--- src/rtl/seq_cmp_pkg.sv ---
// Shared encodings for the sequential set-compare unit.
//
// Contents:
//   op_t    : operation select (SLT, SLTU, SEQ, SNE), matches the 2-bit op port
//   state_t : scan FSM states (IDLE, SCAN, DONE)
//   flag_of : maps the scan outcome (decided, lt) to the result flag for an op
package seq_cmp_pkg;

    typedef enum logic [1:0] {
        OP_SLT  = 2'b00,
        OP_SLTU = 2'b01,
        OP_SEQ  = 2'b10,
        OP_SNE  = 2'b11
    } op_t;

    typedef enum logic [1:0] {
        ST_IDLE = 2'b00,
        ST_SCAN = 2'b01,
        ST_DONE = 2'b10
    } state_t;

    // decided == 1 means at least one chunk differed, so the operands are unequal.
    function automatic logic flag_of(input op_t op, input logic decided, input logic lt);
        logic f;
        f = 1'b0;
        case (op)
            OP_SLT, OP_SLTU: f = lt;
            OP_SEQ:          f = ~decided;
            OP_SNE:          f = decided;
            default:         f = 1'b0;
        endcase
        return f;
    endfunction

endpackage

--- src/rtl/seq_set_less_than_cmp_chunk.sv ---
// Combinational chunk comparator for seq_set_less_than.
//
// Ports:
//   a, b       in  W  chunk of operand A / B
//   signed_top in  1  chunk holds the operand sign bit of a signed compare;
//                     its MSB is inverted on both sides so an unsigned
//                     compare yields two's-complement ordering
//   eq         out 1  chunks are bit-identical
//   lt         out 1  a < b after the MSB adjustment
module cmp_chunk #(
    parameter int W = 8
) (
    input  logic [W-1:0] a,
    input  logic [W-1:0] b,
    input  logic         signed_top,
    output logic         eq,
    output logic         lt
);

    logic [W-1:0] flip;
    logic [W-1:0] a_adj;
    logic [W-1:0] b_adj;

    always_comb begin
        flip        = '0;
        flip[W-1]   = signed_top;
    end

    assign a_adj = a ^ flip;
    assign b_adj = b ^ flip;

    // Flipping the same bit on both sides never changes equality.
    assign eq = (a == b);
    assign lt = (a_adj < b_adj);

endmodule

--- src/rtl/seq_set_less_than.sv ---
// Multi-cycle set-compare unit (SLT / SLTU / SEQ / SNE) for the RISC ALU.
// Operands are compared one CHUNK-bit slice per cycle, most significant
// slice first, through a single shared cmp_chunk instance.
//
// Parameters:
//   N      operand/result width, multiple of CHUNK
//   CHUNK  bits compared per cycle
//
// Ports:
//   clk        in  1  system clock (rising edge)
//   rst_n      in  1  asynchronous active-low reset
//   in_valid   in  1  a, b, op presented
//   in_ready   out 1  unit idle and able to accept
//   a, b       in  N  operands
//   op         in  2  00 SLT, 01 SLTU, 10 SEQ, 11 SNE
//   out_valid  out 1  result valid
//   out_ready  in  1  consumer takes the result
//   result     out N  {N-1 zeros, flag}
//   busy       out 1  scanning or holding a result
//
// Build option:
//   SEQ_CMP_EARLY_EXIT_EN  when defined, the scan stops at the first differing
//                          chunk; otherwise it always runs NCHUNK cycles.
//                          Results are the same either way.
module seq_set_less_than
    import seq_cmp_pkg::*;
#(
    parameter int N     = 32,
    parameter int CHUNK = 8
) (
    input  logic         clk,
    input  logic         rst_n,
    input  logic         in_valid,
    output logic         in_ready,
    input  logic [N-1:0] a,
    input  logic [N-1:0] b,
    input  logic [1:0]   op,
    output logic         out_valid,
    input  logic         out_ready,
    output logic [N-1:0] result,
    output logic         busy
);

    localparam int NCHUNK = N / CHUNK;
    localparam int IDXW   = (NCHUNK > 1) ? $clog2(NCHUNK) : 1;
    localparam logic [IDXW-1:0] IDX_TOP = IDXW'(NCHUNK - 1);

    state_t            state_q;
    state_t            state_d;

    logic [N-1:0]      a_q;
    logic [N-1:0]      b_q;
    op_t               op_q;
    logic [IDXW-1:0]   idx_q;
    logic              decided_q;
    logic              lt_q;
    logic [N-1:0]      result_q;

    logic [CHUNK-1:0]  a_chunk;
    logic [CHUNK-1:0]  b_chunk;
    logic              signed_top;
    logic              chunk_eq;
    logic              chunk_lt;
    logic              first_diff;
    logic              decided_d;
    logic              lt_d;
    logic              scan_last;
    logic [N-1:0]      result_d;

    // ------------------------------------------------------------------
    // Chunk selection and comparison
    // ------------------------------------------------------------------
    always_comb begin
        a_chunk = a_q[int'(idx_q) * CHUNK +: CHUNK];
        b_chunk = b_q[int'(idx_q) * CHUNK +: CHUNK];
    end

    assign signed_top = (idx_q == IDX_TOP) && (op_q == OP_SLT);

    cmp_chunk #(
        .W (CHUNK)
    ) u_cmp (
        .a          (a_chunk),
        .b          (b_chunk),
        .signed_top (signed_top),
        .eq         (chunk_eq),
        .lt         (chunk_lt)
    );

    // Only the first differing chunk (from the top) decides the ordering;
    // later chunks are ignored once decided is set.
    assign first_diff = ~chunk_eq & ~decided_q;
    assign decided_d  = decided_q | ~chunk_eq;
    assign lt_d       = first_diff ? chunk_lt : lt_q;

`ifdef SEQ_CMP_EARLY_EXIT_EN
    assign scan_last = first_diff || (idx_q == '0);
`else
    assign scan_last = (idx_q == '0);
`endif

    always_comb begin
        result_d    = '0;
        result_d[0] = flag_of(op_q, decided_d, lt_d);
    end

    // ------------------------------------------------------------------
    // FSM
    // ------------------------------------------------------------------
    always_ff @(posedge clk or negedge rst_n) begin
        if (!rst_n) begin
            state_q <= ST_IDLE;
        end else begin
            state_q <= state_d;
        end
    end

    always_comb begin
        state_d = state_q;
        case (state_q)
            ST_IDLE: if (in_valid)  state_d = ST_SCAN;
            ST_SCAN: if (scan_last) state_d = ST_DONE;
            ST_DONE: if (out_ready) state_d = ST_IDLE;
            default:                state_d = ST_IDLE;
        endcase
    end

    // ------------------------------------------------------------------
    // Operand, scan and result registers
    // ------------------------------------------------------------------
    always_ff @(posedge clk or negedge rst_n) begin
        if (!rst_n) begin
            a_q       <= '0;
            b_q       <= '0;
            op_q      <= OP_SLT;
            idx_q     <= '0;
            decided_q <= 1'b0;
            lt_q      <= 1'b0;
            result_q  <= '0;
        end else begin
            case (state_q)
                ST_IDLE: begin
                    if (in_valid) begin
                        a_q       <= a;
                        b_q       <= b;
                        op_q      <= op_t'(op);
                        idx_q     <= IDX_TOP;
                        decided_q <= 1'b0;
                        lt_q      <= 1'b0;
                    end
                end
                ST_SCAN: begin
                    decided_q <= decided_d;
                    lt_q      <= lt_d;
                    if (scan_last) begin
                        result_q <= result_d;
                    end else begin
                        idx_q <= idx_q - 1'b1;
                    end
                end
                default: ;
            endcase
        end
    end

    // ------------------------------------------------------------------
    // Outputs: decoded from registered state only
    // ------------------------------------------------------------------
    assign in_ready  = (state_q == ST_IDLE);
    assign out_valid = (state_q == ST_DONE);
    assign busy      = (state_q != ST_IDLE);
    assign result    = result_q;

endmodule

--- config.mk ---
export PLATFORM = asap7
export DESIGN_NAME = seq_set_less_than
export DESIGN_NICKNAME = d
export VERILOG_FILES = /design/src/rtl/seq_cmp_pkg.sv /design/src/rtl/seq_set_less_than_cmp_chunk.sv /design/src/rtl/seq_set_less_than.sv
export SDC_FILE = /design/constraint.sdc
export NUM_CORES = 1
export LEC_CHECK = 0
export BUFFER_PORTS_ARGS = -buffer_cell BUFx2_ASAP7_75t_R
export CAP_MARGIN = 20
export CORE_ASPECT_RATIO = 0.7
export CORE_UTILIZATION = 55
export CORNER = TC
export CTS_BUF_LIST = BUFx4_ASAP7_75t_R BUFx8_ASAP7_75t_R
export CTS_CLUSTER_SIZE = 16
export DETAILED_ROUTE_END_ITERATION = 6
export PLACE_DENSITY = 0.81
export RECOVER_POWER = 100
export SYNTH_ARGS = -nofsm -noshare
export SYNTH_HDL_FRONTEND = slang
export SYNTH_SLANG_ARGS = --single-unit
--- constraint.sdc ---
# times in ps, capacitances in fF
create_clock -name clk -period 420 [get_ports clk]
set_input_delay 84 -clock clk [delete_from_list [all_inputs] [get_ports clk]]
set_output_delay 84 -clock clk [all_outputs]
set_load 10 [all_outputs]
--- asap7_excerpts/config.mk ---
# Excerpt of asap7/config.mk
# A value set with ?= is a default, which the design's own settings replace.
export DONT_USE_CELLS          = *x1p*_ASAP7* *xp*_ASAP7*
export DONT_USE_CELLS          += SDF* ICG*
export PLACE_DENSITY ?= 0.60
export MIN_ROUTING_LAYER       ?= M2
export MIN_CLK_ROUTING_LAYER   ?= M4
export MAX_ROUTING_LAYER       ?= M7
--- asap7_excerpts/tech.lef ---
# Excerpt of asap7/lef/asap7_tech_1x_201209.lef
LAYER M2
  TYPE ROUTING ;
  DIRECTION HORIZONTAL ;
  WIDTH 0.018 ;
  PITCH 0.045 0.036 ;
END M2
LAYER M3
  TYPE ROUTING ;
  DIRECTION VERTICAL ;
  PITCH 0.036 ;
  WIDTH 0.018 ;
END M3
LAYER M4
  TYPE ROUTING ;
  DIRECTION HORIZONTAL ;
  PITCH 0.048 ;
  WIDTH 0.024 ;
END M4
LAYER M5
  TYPE ROUTING ;
  DIRECTION VERTICAL ;
  PITCH 0.048 ;
  WIDTH 0.024 ;
END M5
LAYER M6
  TYPE ROUTING ;
  DIRECTION HORIZONTAL ;
  PITCH 0.064 ;
  WIDTH 0.032 ;
END M6
LAYER M7
  TYPE ROUTING ;
  DIRECTION VERTICAL ;
  PITCH 0.064 ;
  WIDTH 0.032 ;
  TYPE ROUTING ;
  DIRECTION VERTICAL ;
END M7
# Excerpt of asap7/lef/asap7sc7p5t_28_R_1x_220121a.lef
SITE asap7sc7p5t
  CLASS CORE ;
  SIZE 0.054 BY 0.270 ;
END asap7sc7p5t
--- asap7_excerpts/setRC.tcl ---
# Excerpt of asap7/setRC.tcl
# kohm/um and fF/um, for estimates until the routed wires are extracted.
set_layer_rc -layer M2 -resistance 4.62311E-02 -capacitance 1.84542E-01
set_layer_rc -layer M3 -resistance 3.63251E-02 -capacitance 1.53955E-01
set_layer_rc -layer M4 -resistance 2.03083E-02 -capacitance 1.89434E-01
set_layer_rc -layer M5 -resistance 1.93005E-02 -capacitance 1.71593E-01
set_layer_rc -layer M6 -resistance 1.18619E-02 -capacitance 1.76146E-01
set_layer_rc -layer M7 -resistance 1.25311E-02 -capacitance 1.47030E-01
set_wire_rc -signal -resistance 3.23151E-02 -capacitance 1.73323E-01
set_wire_rc -clock -resistance 5.13971E-02 -capacitance 1.44549E-01
--- asap7_excerpts/cells.lib ---
/* Excerpt of the cell library that the flow read, with its values unchanged. Cells: for some kinds
   of gate, the type with the most instances after synthesis of run 1. It also covers part of the
   worst setup path after synthesis of run 1. Some of that path's arcs have their delay table, in
   full. Further tables are examples, with their first few index points only. All files have the
   units and conditions of the first. Everything else is left out. */
/* asap7/lib/NLDM/asap7sc7p5t_AO_RVT_TT_nldm_211120.lib.gz */
library (asap7sc7p5t_AO_RVT_TT_nldm_211120) {
  delay_model : table_lookup;
  capacitive_load_unit (1,ff);
  leakage_power_unit : "1pW";
  time_unit : "1ps";
  voltage_unit : "1V";
  nom_temperature : 25;
  nom_voltage : 0.7;
  operating_conditions (PVT_0P7V_25C) {
    process : 1;
    temperature : 25;
    voltage : 0.7;
  }
  power_lut_template (power_template_7x7_x1) {
    variable_1 : input_transition_time;
    variable_2 : total_output_net_capacitance;
  }
  cell (AO21x1_ASAP7_75t_R) {
    area : 0.08748;
    leakage_power () {
      value : 121.333;
    }
    pin (Y) {
      direction : output;
      function : "(A1 * A2) + (B)";
      max_capacitance : 46.08;
      internal_power () {
        related_pin : "B";
        when : "(!A1 * !A2)";
        rise_power (power_template_7x7_x1) {
          index_1 ("5, 10, 20");
          index_2 ("0.72, 1.44");
          values ( \
            "0.101072, 0.105126", \
            "0.096912, 0.100737", \
            "0.092836, 0.0960597" \
          );
        }
      }
    }
    pin (A1) {
      direction : input;
      capacitance : 0.556025;
    }
    pin (A2) {
      direction : input;
      capacitance : 0.57002;
    }
    pin (B) {
      direction : input;
      capacitance : 0.570737;
    }
  }
}
/* asap7/lib/NLDM/asap7sc7p5t_INVBUF_RVT_TT_nldm_220122.lib.gz */
library (asap7sc7p5t_INVBUF_RVT_TT_nldm_211120) {
  lu_table_template (delay_template_7x7_x1) {
    variable_1 : input_net_transition;
    variable_2 : total_output_net_capacitance;
  }
  cell (BUFx12f_ASAP7_75t_R) {
    area : 0.26244;
    pin (Y) {
      direction : output;
      function : "A";
      max_capacitance : 368.64;
      timing () {
        related_pin : "A";
        timing_sense : positive_unate;
        timing_type : combinational;
        cell_fall (delay_template_7x7_x1) {
          index_1 ("5, 10, 20, 40, 80, 160, 320");
          index_2 ("5.76, 11.52, 23.04, 46.08, 92.16, 184.32, 368.64");
          values ( \
            "16.2531, 18.6136, 22.5512, 29.5339, 42.7988, 68.9533, 121.104", \
            "18.1214, 20.4883, 24.4453, 31.4325, 44.7167, 70.8636, 122.995", \
            "21.6225, 23.9807, 27.9103, 34.9016, 48.1752, 74.3416, 126.496", \
            "27.5888, 30.0249, 34.0631, 41.1239, 54.4568, 80.5981, 132.747", \
            "35.7581, 38.3931, 42.6129, 49.87, 63.2443, 89.4197, 141.538", \
            "46.9161, 49.8208, 54.4359, 61.9201, 75.4442, 101.596, 153.748", \
            "62.2664, 65.6266, 70.7808, 78.7848, 92.6449, 118.666, 170.649" \
          );
        }
      }
    }
    pin (A) {
      direction : input;
      capacitance : 2.34288;
    }
  }
  cell (BUFx2_ASAP7_75t_R) {
    area : 0.0729;
    leakage_power () {
      value : 136.426;
    }
    pin (Y) {
      direction : output;
      function : "A";
      max_capacitance : 92.16;
    }
    pin (A) {
      direction : input;
      capacitance : 0.534279;
    }
  }
}
/* asap7/lib/NLDM/asap7sc7p5t_OA_RVT_TT_nldm_211120.lib.gz */
library (asap7sc7p5t_OA_RVT_TT_nldm_211120) {
  lu_table_template (delay_template_7x7_x1) {
    variable_1 : input_net_transition;
    variable_2 : total_output_net_capacitance;
  }
  cell (OA31x2_ASAP7_75t_R) {
    area : 0.2187;
    pin (Y) {
      direction : output;
      function : "(A1 * B1) + (A2 * B1) + (A3 * B1)";
      max_capacitance : 92.16;
      timing () {
        related_pin : "A2";
        timing_sense : positive_unate;
        timing_type : combinational;
        cell_fall (delay_template_7x7_x1) {
          index_1 ("5, 10, 20, 40, 80, 160, 320");
          index_2 ("1.44, 2.88, 5.76, 11.52, 23.04, 46.08, 92.16");
          values ( \
            "23.8857, 27.4228, 33.2223, 43.3757, 62.4326, 99.9684, 174.819", \
            "25.143, 28.68, 34.4989, 44.6473, 63.7271, 101.252, 176.099", \
            "27.5846, 31.1155, 36.9496, 47.092, 66.1689, 103.7, 178.553", \
            "31.8682, 35.4348, 41.3343, 51.5151, 70.5757, 108.117, 182.954", \
            "37.9907, 41.7506, 47.8251, 58.2469, 77.5448, 115.146, 189.956", \
            "46.1125, 50.1202, 56.4842, 67.146, 86.559, 124.349, 199.326", \
            "56.4818, 61.1617, 67.9788, 79.1403, 98.6145, 136.425, 211.063" \
          );
        }
      }
    }
    pin (A1) {
      direction : input;
      capacitance : 0.881756;
    }
    pin (A2) {
      direction : input;
      capacitance : 0.886317;
    }
    pin (A3) {
      direction : input;
      capacitance : 1.06364;
    }
    pin (B1) {
      direction : input;
      capacitance : 0.5018;
    }
  }
}
/* asap7/lib/NLDM/asap7sc7p5t_SEQ_RVT_TT_nldm_220123.lib */
library (asap7sc7p5t_SEQ_RVT_TT_nldm_220123) {
  power_lut_template (passive_power_template_7x1) {
    variable_1 : input_transition_time;
  }
  cell (DFFASRHQNx1_ASAP7_75t_R) {
    area : 0.37908;
    leakage_power () {
      value : 288.555;
    }
    pin (QN) {
      direction : output;
      function : "IQN";
      max_capacitance : 46.08;
    }
    pin (CLK) {
      direction : input;
      capacitance : 0.462899;
      internal_power () {
        when : "(!D * !RESETN * !SETN * !QN)";
        rise_power (passive_power_template_7x1) {
          index_1 ("5, 10, 20");
          values ( \
            "0.267014, 0.264108, 0.259228" \
          );
        }
      }
    }
    pin (D) {
      direction : input;
      capacitance : 0.561679;
    }
    pin (RESETN) {
      direction : input;
      capacitance : 0.73979;
    }
    pin (SETN) {
      direction : input;
      capacitance : 1.07945;
    }
    ff (IQN,IQNN) {
      clear : "!SETN";
      clocked_on : "CLK";
      next_state : "!D";
      preset : "!RESETN";
    }
  }
}
/* asap7/lib/NLDM/asap7sc7p5t_SIMPLE_RVT_TT_nldm_211120.lib.gz */
library (asap7sc7p5t_SIMPLE_RVT_TT_nldm_211120) {
  lu_table_template (delay_template_7x7_x1) {
    variable_1 : input_net_transition;
    variable_2 : total_output_net_capacitance;
  }
  cell (NOR2x1_ASAP7_75t_R) {
    area : 0.08748;
    leakage_power () {
      value : 82.0628;
    }
    pin (Y) {
      direction : output;
      function : "(!A * !B)";
      max_capacitance : 46.08;
    }
    pin (A) {
      direction : input;
      capacitance : 1.00136;
    }
    pin (B) {
      direction : input;
      capacitance : 1.01718;
    }
  }
  cell (OR5x1_ASAP7_75t_R) {
    area : 0.11664;
    pin (Y) {
      direction : output;
      function : "(A) + (B) + (C) + (D) + (E)";
      max_capacitance : 46.08;
      timing () {
        related_pin : "E";
        timing_sense : positive_unate;
        timing_type : combinational;
        cell_fall (delay_template_7x7_x1) {
          index_1 ("5, 10, 20, 40, 80, 160, 320");
          index_2 ("0.72, 1.44, 2.88, 5.76, 11.52, 23.04, 46.08");
          values ( \
            "45.4282, 49.9858, 57.2298, 69.0952, 89.6148, 127.793, 202.651", \
            "46.5301, 51.051, 58.3369, 70.1981, 90.7104, 128.885, 203.747", \
            "48.4148, 52.9409, 60.2208, 72.0801, 92.6114, 130.787, 205.631", \
            "51.6454, 56.1852, 63.4548, 75.3126, 95.836, 134.026, 208.878", \
            "56.4926, 61.1164, 68.4875, 80.4544, 101.062, 139.182, 214.048", \
            "62.7173, 67.5539, 75.1443, 87.3886, 108.389, 146.953, 221.826", \
            "71.0968, 76.2651, 84.3625, 97.1768, 118.579, 157.382, 232.573" \
          );
        }
      }
    }
    pin (A) {
      direction : input;
      capacitance : 0.516661;
    }
    pin (B) {
      direction : input;
      capacitance : 0.469667;
    }
    pin (C) {
      direction : input;
      capacitance : 0.468006;
    }
    pin (D) {
      direction : input;
      capacitance : 0.468636;
    }
    pin (E) {
      direction : input;
      capacitance : 0.505944;
    }
  }
}
# The excerpt's cells in the synthesized netlist of run 1
[synth_cells_by_type] lib_cell="AO21x1" count=75 area_um2=6.561
[synth_cells_by_type] lib_cell="DFFASRHQNx1" count=73 area_um2=27.673
[synth_cells_by_type] lib_cell="NOR2x1" count=51 area_um2=4.461
[synth_cells_by_type] lib_cell="BUFx2" count=50 area_um2=3.645
[synth_cells_by_type] lib_cell="BUFx12f" count=1 area_um2=0.262
[synth_cells_by_type] lib_cell="OA31x2" count=1 area_um2=0.219
[synth_cells_by_type] lib_cell="OR5x1" count=1 area_um2=0.117
[synth_cells_by_type] lib_cell="other types (27)" count=174 area_um2=18.094
[synth_cells_by_type] lib_cell="total" count=426 area_um2=61.032

# Slew, load and delay along the worst setup path after synthesis of run 1
# OpenSTA, ideal clock, no wires.
[synth_path_start] path_kind="register to register" launch_clock_arrival_ps=0.0
[synth_arcs] lib_cell="DFFASRHQNx1" pins="CLK -> QN" edge_in_out="rise -> fall" input_slew_ps=0.0 fanout=2 output_load_fF=1.83 cell_delay_ps=58.9
[synth_arcs] lib_cell="BUFx6f" pins="A -> Y" edge_in_out="fall -> fall" input_slew_ps=30.6 fanout=10 output_load_fF=8.17 cell_delay_ps=28.3
[synth_arcs] lib_cell="BUFx12f" pins="A -> Y" edge_in_out="fall -> fall" input_slew_ps=14.5 fanout=10 output_load_fF=6.49 cell_delay_ps=20.0
[synth_arcs] lib_cell="OA211x2" pins="A1 -> Y" edge_in_out="fall -> fall" input_slew_ps=9.1 fanout=2 output_load_fF=1.91 cell_delay_ps=34.0
[synth_arcs] lib_cell="OA221x2" pins="B2 -> Y" edge_in_out="fall -> fall" input_slew_ps=17.2 fanout=1 output_load_fF=0.51 cell_delay_ps=32.8
[synth_arcs] lib_cell="OR5x1" pins="E -> Y" edge_in_out="fall -> fall" input_slew_ps=10.5 fanout=3 output_load_fF=2.70 cell_delay_ps=57.5
[synth_arcs] lib_cell="OR3x1" pins="C -> Y" edge_in_out="fall -> fall" input_slew_ps=30.3 fanout=4 output_load_fF=2.92 cell_delay_ps=42.8
[synth_arcs] lib_cell="OA221x2" pins="B1 -> Y" edge_in_out="fall -> fall" input_slew_ps=26.5 fanout=2 output_load_fF=1.65 cell_delay_ps=37.4
[synth_arcs] lib_cell="OA21x2" pins="A1 -> Y" edge_in_out="fall -> fall" input_slew_ps=14.5 fanout=1 output_load_fF=0.89 cell_delay_ps=24.9
[synth_arcs] lib_cell="OA31x2" pins="A2 -> Y" edge_in_out="fall -> fall" input_slew_ps=9.7 fanout=1 output_load_fF=0.56 cell_delay_ps=22.9
[synth_path_end] arrival_time_ps=359.5 required_time_ps=411.2 slack_ps=51.8

==> impl_metrics.json, run 1 <==
{
  "wl_um": 1220,
  "share_seq_of_total_power": 0.326,
  "slew_headroom": 0.0667,
  "fp.dieH_um": 10.8,
  "reg2reg_from": "idx_q[0]",
  "row_count": 32,
  "end_kind": "flip-flop",
  "setup_viol": 0,
  "port_buffers": 73,
  "place_ws_ps": 21.0,
  "fin_nets": 640,
  "syn_avg_cell_area_um2": 0.143,
  "place.gp.congestion": 0.597,
  "syn_area_um2": 61.0,
  "design_area_um2": 71.1,
  "detail-route-antenna-nets": 0,
  "overflow": 0,
  "power_density_nw_per_um2": 18500,
  "p_leak_nw": 43.1,
  "dr_wl_m3_um": 524,
  "synth_xor_area_frac": 0,
  "yosysSeqAreaShare": 0.453,
  "clk_pin_slew_ps": 23,
  "cts_resized": 0,
  "crit_path_cell_trace": "BUFx6f > BUFx6f > OA211x2 > OA211x2 > OR5x1 > OR3x1 > OAI22x1 > OA21x2 > OA31x2",
  "power_frac_comb": 0.576,
  "start_kind": "flip-flop",
  "hold_depth": 2,
  "grt_pass1_wl_um": 1900,
  "dpl_cell_area_um2": 69.2,
  "crit_required_ps": 466,
  "highest_layer": "M5",
  "die_x_um": 14.6,
  "rsz0062_at_grt": "no",
  "wl_m4_um": 167,
  "r2r-end": "result[0]",
  "drt_iter0_markers": 161,
  "fill_cells": 557,
  "cap_violations": 0,
  "cts-buffers-inserted": 9,
  "cts_hold_buf": 0,
  "drc": 0,
  "finalHoldViolCount": 0,
  "postSynthCellCount": 426,
  "vias_per_cell": 6.71,
  "drive_gt1_frac": 0.321,
  "yosys.area_share.adder": 0.00215,
  "n_antenna_cell": 0,
  "max_freq_ghz": 2.43,
  "switching_power_mw": 0.555,
  "clk_latency_ps": 64,
  "critPathSlowestCell": "DFFASRHQNx1",
  "grt_max_degree": 66,
  "period_needed_ps": 411,
  "synth_compound_area_frac": 0.261,
  "ioPinCount": 105,
  "yosys.area_share.simple": 0.188,
  "wl_m2_um": 464,
  "critPathArrivalTime_ps": 457,
  "tritoncts": "built",
  "fin_skew_ps": 4.20,
  "maxSlewViolCount": 0,
  "status": "finished clean",
  "cts_htree_levels": 3,
  "irDropWorstVdd_uv": 4730,
  "yosys_warnings": 1,
  "synth_comb_area_leader": "compound AO/OA/AOI/OAI gates",
  "r2r_cells": 9,
  "synth_ff_type": "DFFASRHQNx1",
  "grt_pass1_vias": 3972,
  "die_area_um2": 158,
  "setup_tns_ps": 0,
  "min_from": "b[17]",
  "worst_slack_ps": 8.52,
  "hpwl_um": 931,
  "wl_per_cell_um": 1.91,
  "cp_max_fo": 25,
  "worstSetupPathType": "reg -> reg",
  "worst_pin_slew_ps": 299,
  "core_area_um2": 108,
  "period_share": 0.980,
  "swShare": 0.422,
  "dr_total_vias": 4282,
  "reg2reg_slack_ps": 9,
  "power_frac_clock": 0.098,
  "dr.pass1.iters": 4,
  "async_flop_share": 1.00,
  "hold_path.class": "in -> reg",
  "hold_path_end": "b_q[17]",
  "intPower_mw": 0.761,
  "syn_to_final_growth_pct": 16.6,
  "start_util": 0.564,
  "synth-seq-cells": 73,
  "cts_max_path_buffers": 2,
  "grt_usage": 0.0960,
  "synth.distinct_cells": 34,
  "root_buffer": "BUFx4",
  "cpPeakStageDelay_ps": 67,
  "cts_sinks": 73
}
[cells in the mapped netlist, types with 3 or more instances]
cell type	number	area, um^2
NAND2x1	23	2.01
AND2x2	35	3.06
OA221x2	4	0.933
OAI21x1	8	0.933
DFFASRHQNx1	73	27.7
OA211x2	21	2.45
OA21x2	5	0.510
INVx1	27	1.18
NOR2x1	51	4.46
BUFx3	3	0.262
OR3x1	5	0.437
OR2x2	3	0.262
AOI211x1	5	0.875
AO211x2	9	2.10
BUFx2	50	3.65
OAI22x1	3	0.437
OR4x1	4	0.408
AO21x1	75	6.56
[cell families after synthesis]
logic type	Yosys count
simple gates	128
other cells	2
compound gates	137
flops	73
buf+inv	85
fa+ha+maj	1
[worst max-delay path, delay by kind of cell, from the launching register on]
family | cells | cell delay [ps]
flip-flops | 1 | 67
AND/OR/NAND/NOR | 2 | 101
buffers and inverters | 2 | 56
AO/OA/AOI/OAI | 5 | 161
[what timing repair did]
item | in CTS | in global routing
endpoints found under the hold margin | 0 | 0
setup buffers | 0 | 6
endpoints found under the setup margin | 0 | 1
[stage by stage]
step                      power [mW]  instances  hold WS, ps   util
after floorplan                 1.09        528         59.5      -
after CTS                       1.29        632         37.2  0.654
final                           1.32        638         37.5  0.657
after global placement          1.15        617         65.8  0.639
after global routing            1.36        638         34.4  0.657
after detailed placement        1.16        617         66.7  0.639
[placed cells by master, fill, tap and decap left out, drive strengths merged]
| cell type | instances |
|---|---|
| AOI211 | 5 |
| OR4 | 4 |
| NOR3 | 2 |
| AO22 | 2 |
| OA211 | 21 |
| BUF | 99 |
| TIELO | 31 |
| MAJ | 1 |
| AND3 | 2 |
| NAND2 | 23 |
| AND2 | 35 |
| NOR2 | 51 |
| DFFASRHQN | 73 |
| OA221 | 4 |
| AND4 | 2 |
| AO32 | 1 |
| OA31 | 1 |
| AO211 | 9 |
| AO31 | 1 |
| OR2 | 3 |
| TIEHI | 73 |
| OAI21 | 8 |
| OR3 | 5 |
| OAI22 | 3 |
| AO21 | 75 |
| INV | 32 |
| AO221 | 1 |
| AOI22 | 1 |
| OA21 | 5 |
| OR5 | 1 |
[flip-flops by register name (all words and copies together), names as in the netlist]
register / count
a_q: 32
b_q: 32
idx_q: 2
op_q: 2
state_q: 2
decided_q: 1
lt_q: 1
result: 1
[how the worst max path moves through the flow]
stage | startpoint | end | slack [ps] | cells past startpoint
after floorplan | idx_q[0] | result[0] | 52 | 9
after global routing | idx_q[0] | result[0] | 2 | 9
after CTS | idx_q[0] | result[0] | 16 | 9
final | idx_q[0] | result[0] | 9 | 9
after global placement | idx_q[0] | result[0] | 27 | 9
after detailed placement | idx_q[0] | result[0] | 21 | 9
[power groups by stage]
stage | logic [mW] | registers [mW] | clock network [mW]
finish | 0.757 | 0.429 | 0.129
global route | 0.788 | 0.434 | 0.136
CTS | 0.728 | 0.428 | 0.130
detailed placement | 0.726 | 0.434 | 0
global placement | 0.714 | 0.433 | 0
floorplan | 0.673 | 0.417 | 0
[layer usage]
layer,track usage,vias to the layer above
M1,-,1594
M2,0.237,2302
M3,0.161,320
M4,0.0434,66
M5,0.0354,0
M6,0,0
M7,0,-
[area by class of cell]
class                      instances  area, um^2  area share
clock inverter                     3       0.190     0.00266
inverter                          29        1.30      0.0182
tap                               64        1.87      0.0262
timing repair buffer              87        6.68      0.0939
tie                              104        4.55      0.0639
sequential                        73        27.7       0.389
multi-input combinational        266        27.5       0.387
clock buffer                      12        1.37      0.0193
No activity file was read; power rests on OpenSTA's default activity.
==> run 2: changes to the inputs <==
- CORE_UTILIZATION: 55 -> 40
- PLACE_DENSITY: 0.81 -> default
==> impl_metrics.json, run 2 (synthesis gave the netlist of run 1 again) <==
{
  "status": "complete, but fails checks",
  "violations": "capacitance limit, slew limit, setup timing",
  "worst_pin_slew_ps": 510,
  "period_share": 1.01,
  "fin_util": 0.483,
  "port_buffers": 73,
  "die_x_um": 16.8,
  "drc": 0,
  "largest_registers": "a_q: 32 flops, b_q: 32 flops",
  "reg2reg_from": "state_q[0]",
  "critPathArrivalTime_ps": 469,
  "grt_usage": 0.0750,
  "detail-route-antenna-nets": 0,
  "die_area_um2": 207,
  "grt_max_degree": 114,
  "fin_nets": 634,
  "cts_max_path_buffers": 2,
  "power_density_nw_per_um2": 18200,
  "n_antenna_cell": 0,
  "cts_setup_buffers": 0,
  "setup_viol": 1,
  "r2r_cells": 4,
  "dr_total_vias": 4191,
  "cts_htree_levels": 3,
  "wl_per_cell_um": 1.95,
  "finalHoldViolCount": 0,
  "min_from": "b[22]",
  "grt_pass1_wl_um": 1950,
  "clk_pin_slew_ps": 23,
  "tritoncts": "built",
  "layout_common_cells": "AO21x1 (75), BUFx2 (74), DFFASRHQNx1 (73), TIEHIx1 (73), NOR2x1 (51)",
  "slew_headroom": -0.594,
  "rsz0062_at_grt": "no",
  "cts_resized": 0,
  "fp.dieH_um": 12.3,
  "setup_tns_ps": -3.15,
  "end_kind": "flip-flop",
  "final-seq-area_um2": 27.7,
  "hold_depth": 2,
  "mostFrequentLayoutCell": "AO21x1",
  "hold-worst-slack_ps": 38.0,
  "vias_per_cell": 6.53,
  "crit_required_ps": 466,
  "worstSetupPathType": "reg -> reg",
  "syn_to_final_growth_pct": 16.0,
  "overflow": 0,
  "drt_iter0_markers": 153,
  "ioPinCount": 105,
  "drive_gt1_frac": 0.313,
  "cp_max_fo": 113,
  "cts-buffers-inserted": 9,
  "clk_latency_ps": 64,
  "fill_cells": 773,
  "hold_path.class": "in -> reg",
  "cts_sinks": 73,
  "start_kind": "flip-flop",
  "period_needed_ps": 423,
  "maxSlewViolCount": 114,
  "cap_violations": 1,
  "place_ws_ps": 15.3,
  "dr.pass1.iters": 4,
  "hpwl_um": 949,
  "crit_start": "state_q[0]",
  "multi_input_area_um2": 27.5,
  "fin_skew_ps": 3.90,
  "place.gp.congestion": 0.558,
  "irDropWorstVdd_uv": 6660,
  "row_count": 37,
  "grt_pass1_vias": 3971,
  "wl_um": 1250,
  "cts_hold_buf": 0,
  "max_freq_ghz": 2.36,
  "core_area_um2": 147,
  "root_buffer": "BUFx4",
  "worst_slack_ps": -3.15,
  "p_leak_nw": 42.3,
  "start_util": 0.416,
  "design_power_total_mw": 1.29
}
[run 2: cell types whose count changed in the layout (fill, tap and decap cells not counted), sizes merged]
cell,before,now
BUF,99,92
INV,32,33
[run 2: cell type report]
| class | count | share of cell area |
|---|---|---|
| flip-flops and latches | 73 | 0.391 |
| multi-input cells | 266 | 0.389 |
| repair buffers | 81 | 0.0873 |
| tie cells | 104 | 0.0643 |
| well taps | 74 | 0.0305 |
| inverters | 29 | 0.0183 |
| clock buffers | 11 | 0.0169 |
| clock inverters | 4 | 0.00329 |
[run 2: path summary, 6_finish.rpt]
kind | to | slack, ps
max in group asynchronous | b_q[12] | 233
min | b_q[22] | 38
max | idx_q[0] | -3
max reg2reg | idx_q[0] | -3
min in group asynchronous | b_q[8] | 45
min reg2reg | lt_q | 66
[run 2: metrics by stage]
stage,area [um^2],instances
finish,70.8,642
global placement,69.6,627
CTS,71.0,642
detailed placement,69.6,627
global route,70.8,642
floorplan,65.5,528
[run 2: worst max-delay path, cell delays in order, from the launching register on]
cell         delay [ps]
DFFASRHQNx1          76
AND3x1               31
BUFx3                68
AO21x1               60
OA21x2               28
[run 2: routing by layer]
layer	wire [um]	vias up	GRT usage
M3	537	286	0.128
M5	73	0	0.0308
M6	0	0	0
M2	513	2243	0.181
M4	123	80	0.0334
M1	-	1582	-
M7	0	-	0
[run 2: where the power goes]
part | switching (mW) | internal (mW)
Clock | 0.0673 | 0.0529
Combinational | 0.398 | 0.345
Sequential | 0.0785 | 0.348
Total | 0.544 | 0.746
==> run 3: changes to the inputs <==
- BUFFER_PORTS_ARGS: -buffer_cell BUFx2_ASAP7_75t_R -> default
- DONT_BUFFER_PORTS: default -> 1
- SLEW_MARGIN: default -> 20
==> impl_metrics.json, run 3 (synthesis gave the netlist of run 1 again) <==
{
  "status": "complete, but fails checks",
  "violations": "slew limit",
  "crit_required_ps": 465,
  "min_from": "a[13]",
  "wl_um": 1240,
  "swShare": 0.426,
  "r2r-end": "result[0]",
  "clk_latency_ps": 63,
  "cts_setup_buffers": 0,
  "design_power_total_mw": 1.28,
  "reg2reg_from": "idx_q[0]",
  "place_ws_ps": 21.1,
  "fill_cells": 765,
  "worst_slack_ps": 12.9,
  "maxSlewViolCount": 74,
  "hold_depth": 1,
  "die_x_um": 16.8,
  "grt_max_degree": 74,
  "slew_headroom": -0.113,
  "crit_path_cell_trace": "BUFx3 > AND2x2 > AO211x2 > OA211x2 > OR5x1 > OR3x1 > OAI22x1 > OA21x2 > OA31x2",
  "drc": 0,
  "detail-route-antenna-nets": 0,
  "n_antenna_cell": 0,
  "fin_skew_ps": 4.00,
  "grt_usage": 0.0741,
  "max_freq_ghz": 2.46,
  "setup_viol": 0,
  "period_share": 0.969,
  "mostFrequentLayoutCell": "AO21x1",
  "critPathArrivalTime_ps": 452,
  "start_kind": "flip-flop",
  "cts-buffers-inserted": 9,
  "setup_tns_ps": 0,
  "core_area_um2": 147,
  "path_buf_inv": 1,
  "r2r_cells": 9,
  "cp_top_family": "compound AO/OA/AOI/OAI gates",
  "final-seq-area_um2": 27.7,
  "die_area_um2": 207,
  "root_buffer": "BUFx4",
  "cts_htree_levels": 3,
  "clk_pin_slew_ps": 22,
  "cts_max_path_buffers": 2,
  "tritoncts": "built",
  "worstSetupPathType": "reg -> reg",
  "fin_nets": 563,
  "share_seq_of_total_power": 0.333,
  "ioPinCount": 105,
  "irDropWorstVdd_uv": 5300,
  "p_leak_nw": 37.4,
  "start_util": 0.416,
  "rsz0062_at_grt": "no",
  "row_count": 37,
  "end_kind": "flip-flop",
  "place.gp.congestion": 0.555,
  "syn_to_final_growth_pct": 7.60,
  "largest_registers": "a_q: 32 flops, b_q: 32 flops",
  "multi_input_area_um2": 27.5,
  "critPathSlowestCell": "DFFASRHQNx1",
  "port_buffers": 0,
  "grt_pass1_vias": 3644,
  "hpwl_um": 928,
  "wl_m4_um": 132,
  "power_frac_comb": 0.565,
  "drt_iter0_markers": 96,
  "period_needed_ps": 407,
  "switching_power_mw": 0.545,
  "power_density_nw_per_um2": 19500,
  "intPower_mw": 0.735,
  "overflow": 0,
  "dr_total_vias": 3898,
  "power_frac_clock": 0.102,
  "cpPeakStageDelay_ps": 78,
  "hold_path_end": "a_q[13]",
  "cp_max_fo": 16,
  "wl_per_cell_um": 2.17,
  "vias_per_cell": 6.81,
  "wl_m2_um": 498,
  "grt_pass1_wl_um": 1910,
  "cts_sinks": 73,
  "cap_violations": 0,
  "drive_gt1_frac": 0.217,
  "worst_pin_slew_ps": 356,
  "reg2reg_slack_ps": 13,
  "fp.dieH_um": 12.3,
  "dr_wl_m3_um": 523,
  "dr.pass1.iters": 4,
  "hold_path.class": "in -> reg",
  "finalHoldViolCount": 0,
  "layout_common_cells": "AO21x1 (75), DFFASRHQNx1 (73), TIEHIx1 (73), NOR2x1 (51), AND2x2 (35)"
}
## run 3: cell count changes in the layout (fill, tap and decap cells not counted), sizes merged
cell,delta
BUF,-69
INV,-1
## run 3: area by class of cell
cell class | count | share of cell area
tap | 74 | 0.0329
inverter | 29 | 0.0198
multi-input combinational | 266 | 0.419
clock buffer | 13 | 0.0213
timing repair buffer | 10 | 0.0135
clock inverter | 3 | 0.00289
sequential | 73 | 0.421
tie | 104 | 0.0693
## run 3: how the worst max path moves through the flow
| stage | from | endpoint | depth (start not counted) |
|---|---|---|---|
| 2_1_floorplan | idx_q[0] | result[0] | 9 |
| 3_5_place_dp | idx_q[0] | result[0] | 9 |
| 5_1_grt | idx_q[0] | result[0] | 9 |
| 3_3_place_gp | idx_q[0] | result[0] | 9 |
| 4_1_cts | idx_q[0] | result[0] | 9 |
| 6_report | idx_q[0] | result[0] | 9 |
## run 3: metrics by stage
stage | hold slack (ps) | cells | util | area [um^2]
global placement | 63.3 | 555 | 0.437 | 64.2
floorplan | 59.5 | 528 | - | 65.5
detailed placement | 64.3 | 555 | 0.437 | 64.2
global route | 15.5 | 572 | 0.448 | 65.7
CTS | 18.1 | 572 | 0.449 | 65.9
finish | 22.0 | 572 | 0.448 | 65.7
## run 3: repair_timing
action	4_1_cts	5_1_grt
hold buffers	1	0
setup endpoints to repair	0	0
endpoints found under the hold margin	73	0
## run 3: routing by layer
layer,GRT usage,part of all wire
M7,0,0
M4,0.0421,0.11
M6,0,0
M5,0.0354,0.068
M2,0.169,0.40
M3,0.124,0.42
## run 3: power by group through the flow
stage / Combinational [mW] / Clock (mW) / Sequential [mW]
2_1_floorplan: 0.673 / 0 / 0.417
3_3_place_gp: 0.706 / 0 / 0.434
3_5_place_dp: 0.714 / 0 / 0.433
4_1_cts: 0.722 / 0.133 / 0.427
5_1_grt: 0.759 / 0.140 / 0.434
6_report: 0.723 / 0.130 / 0.427
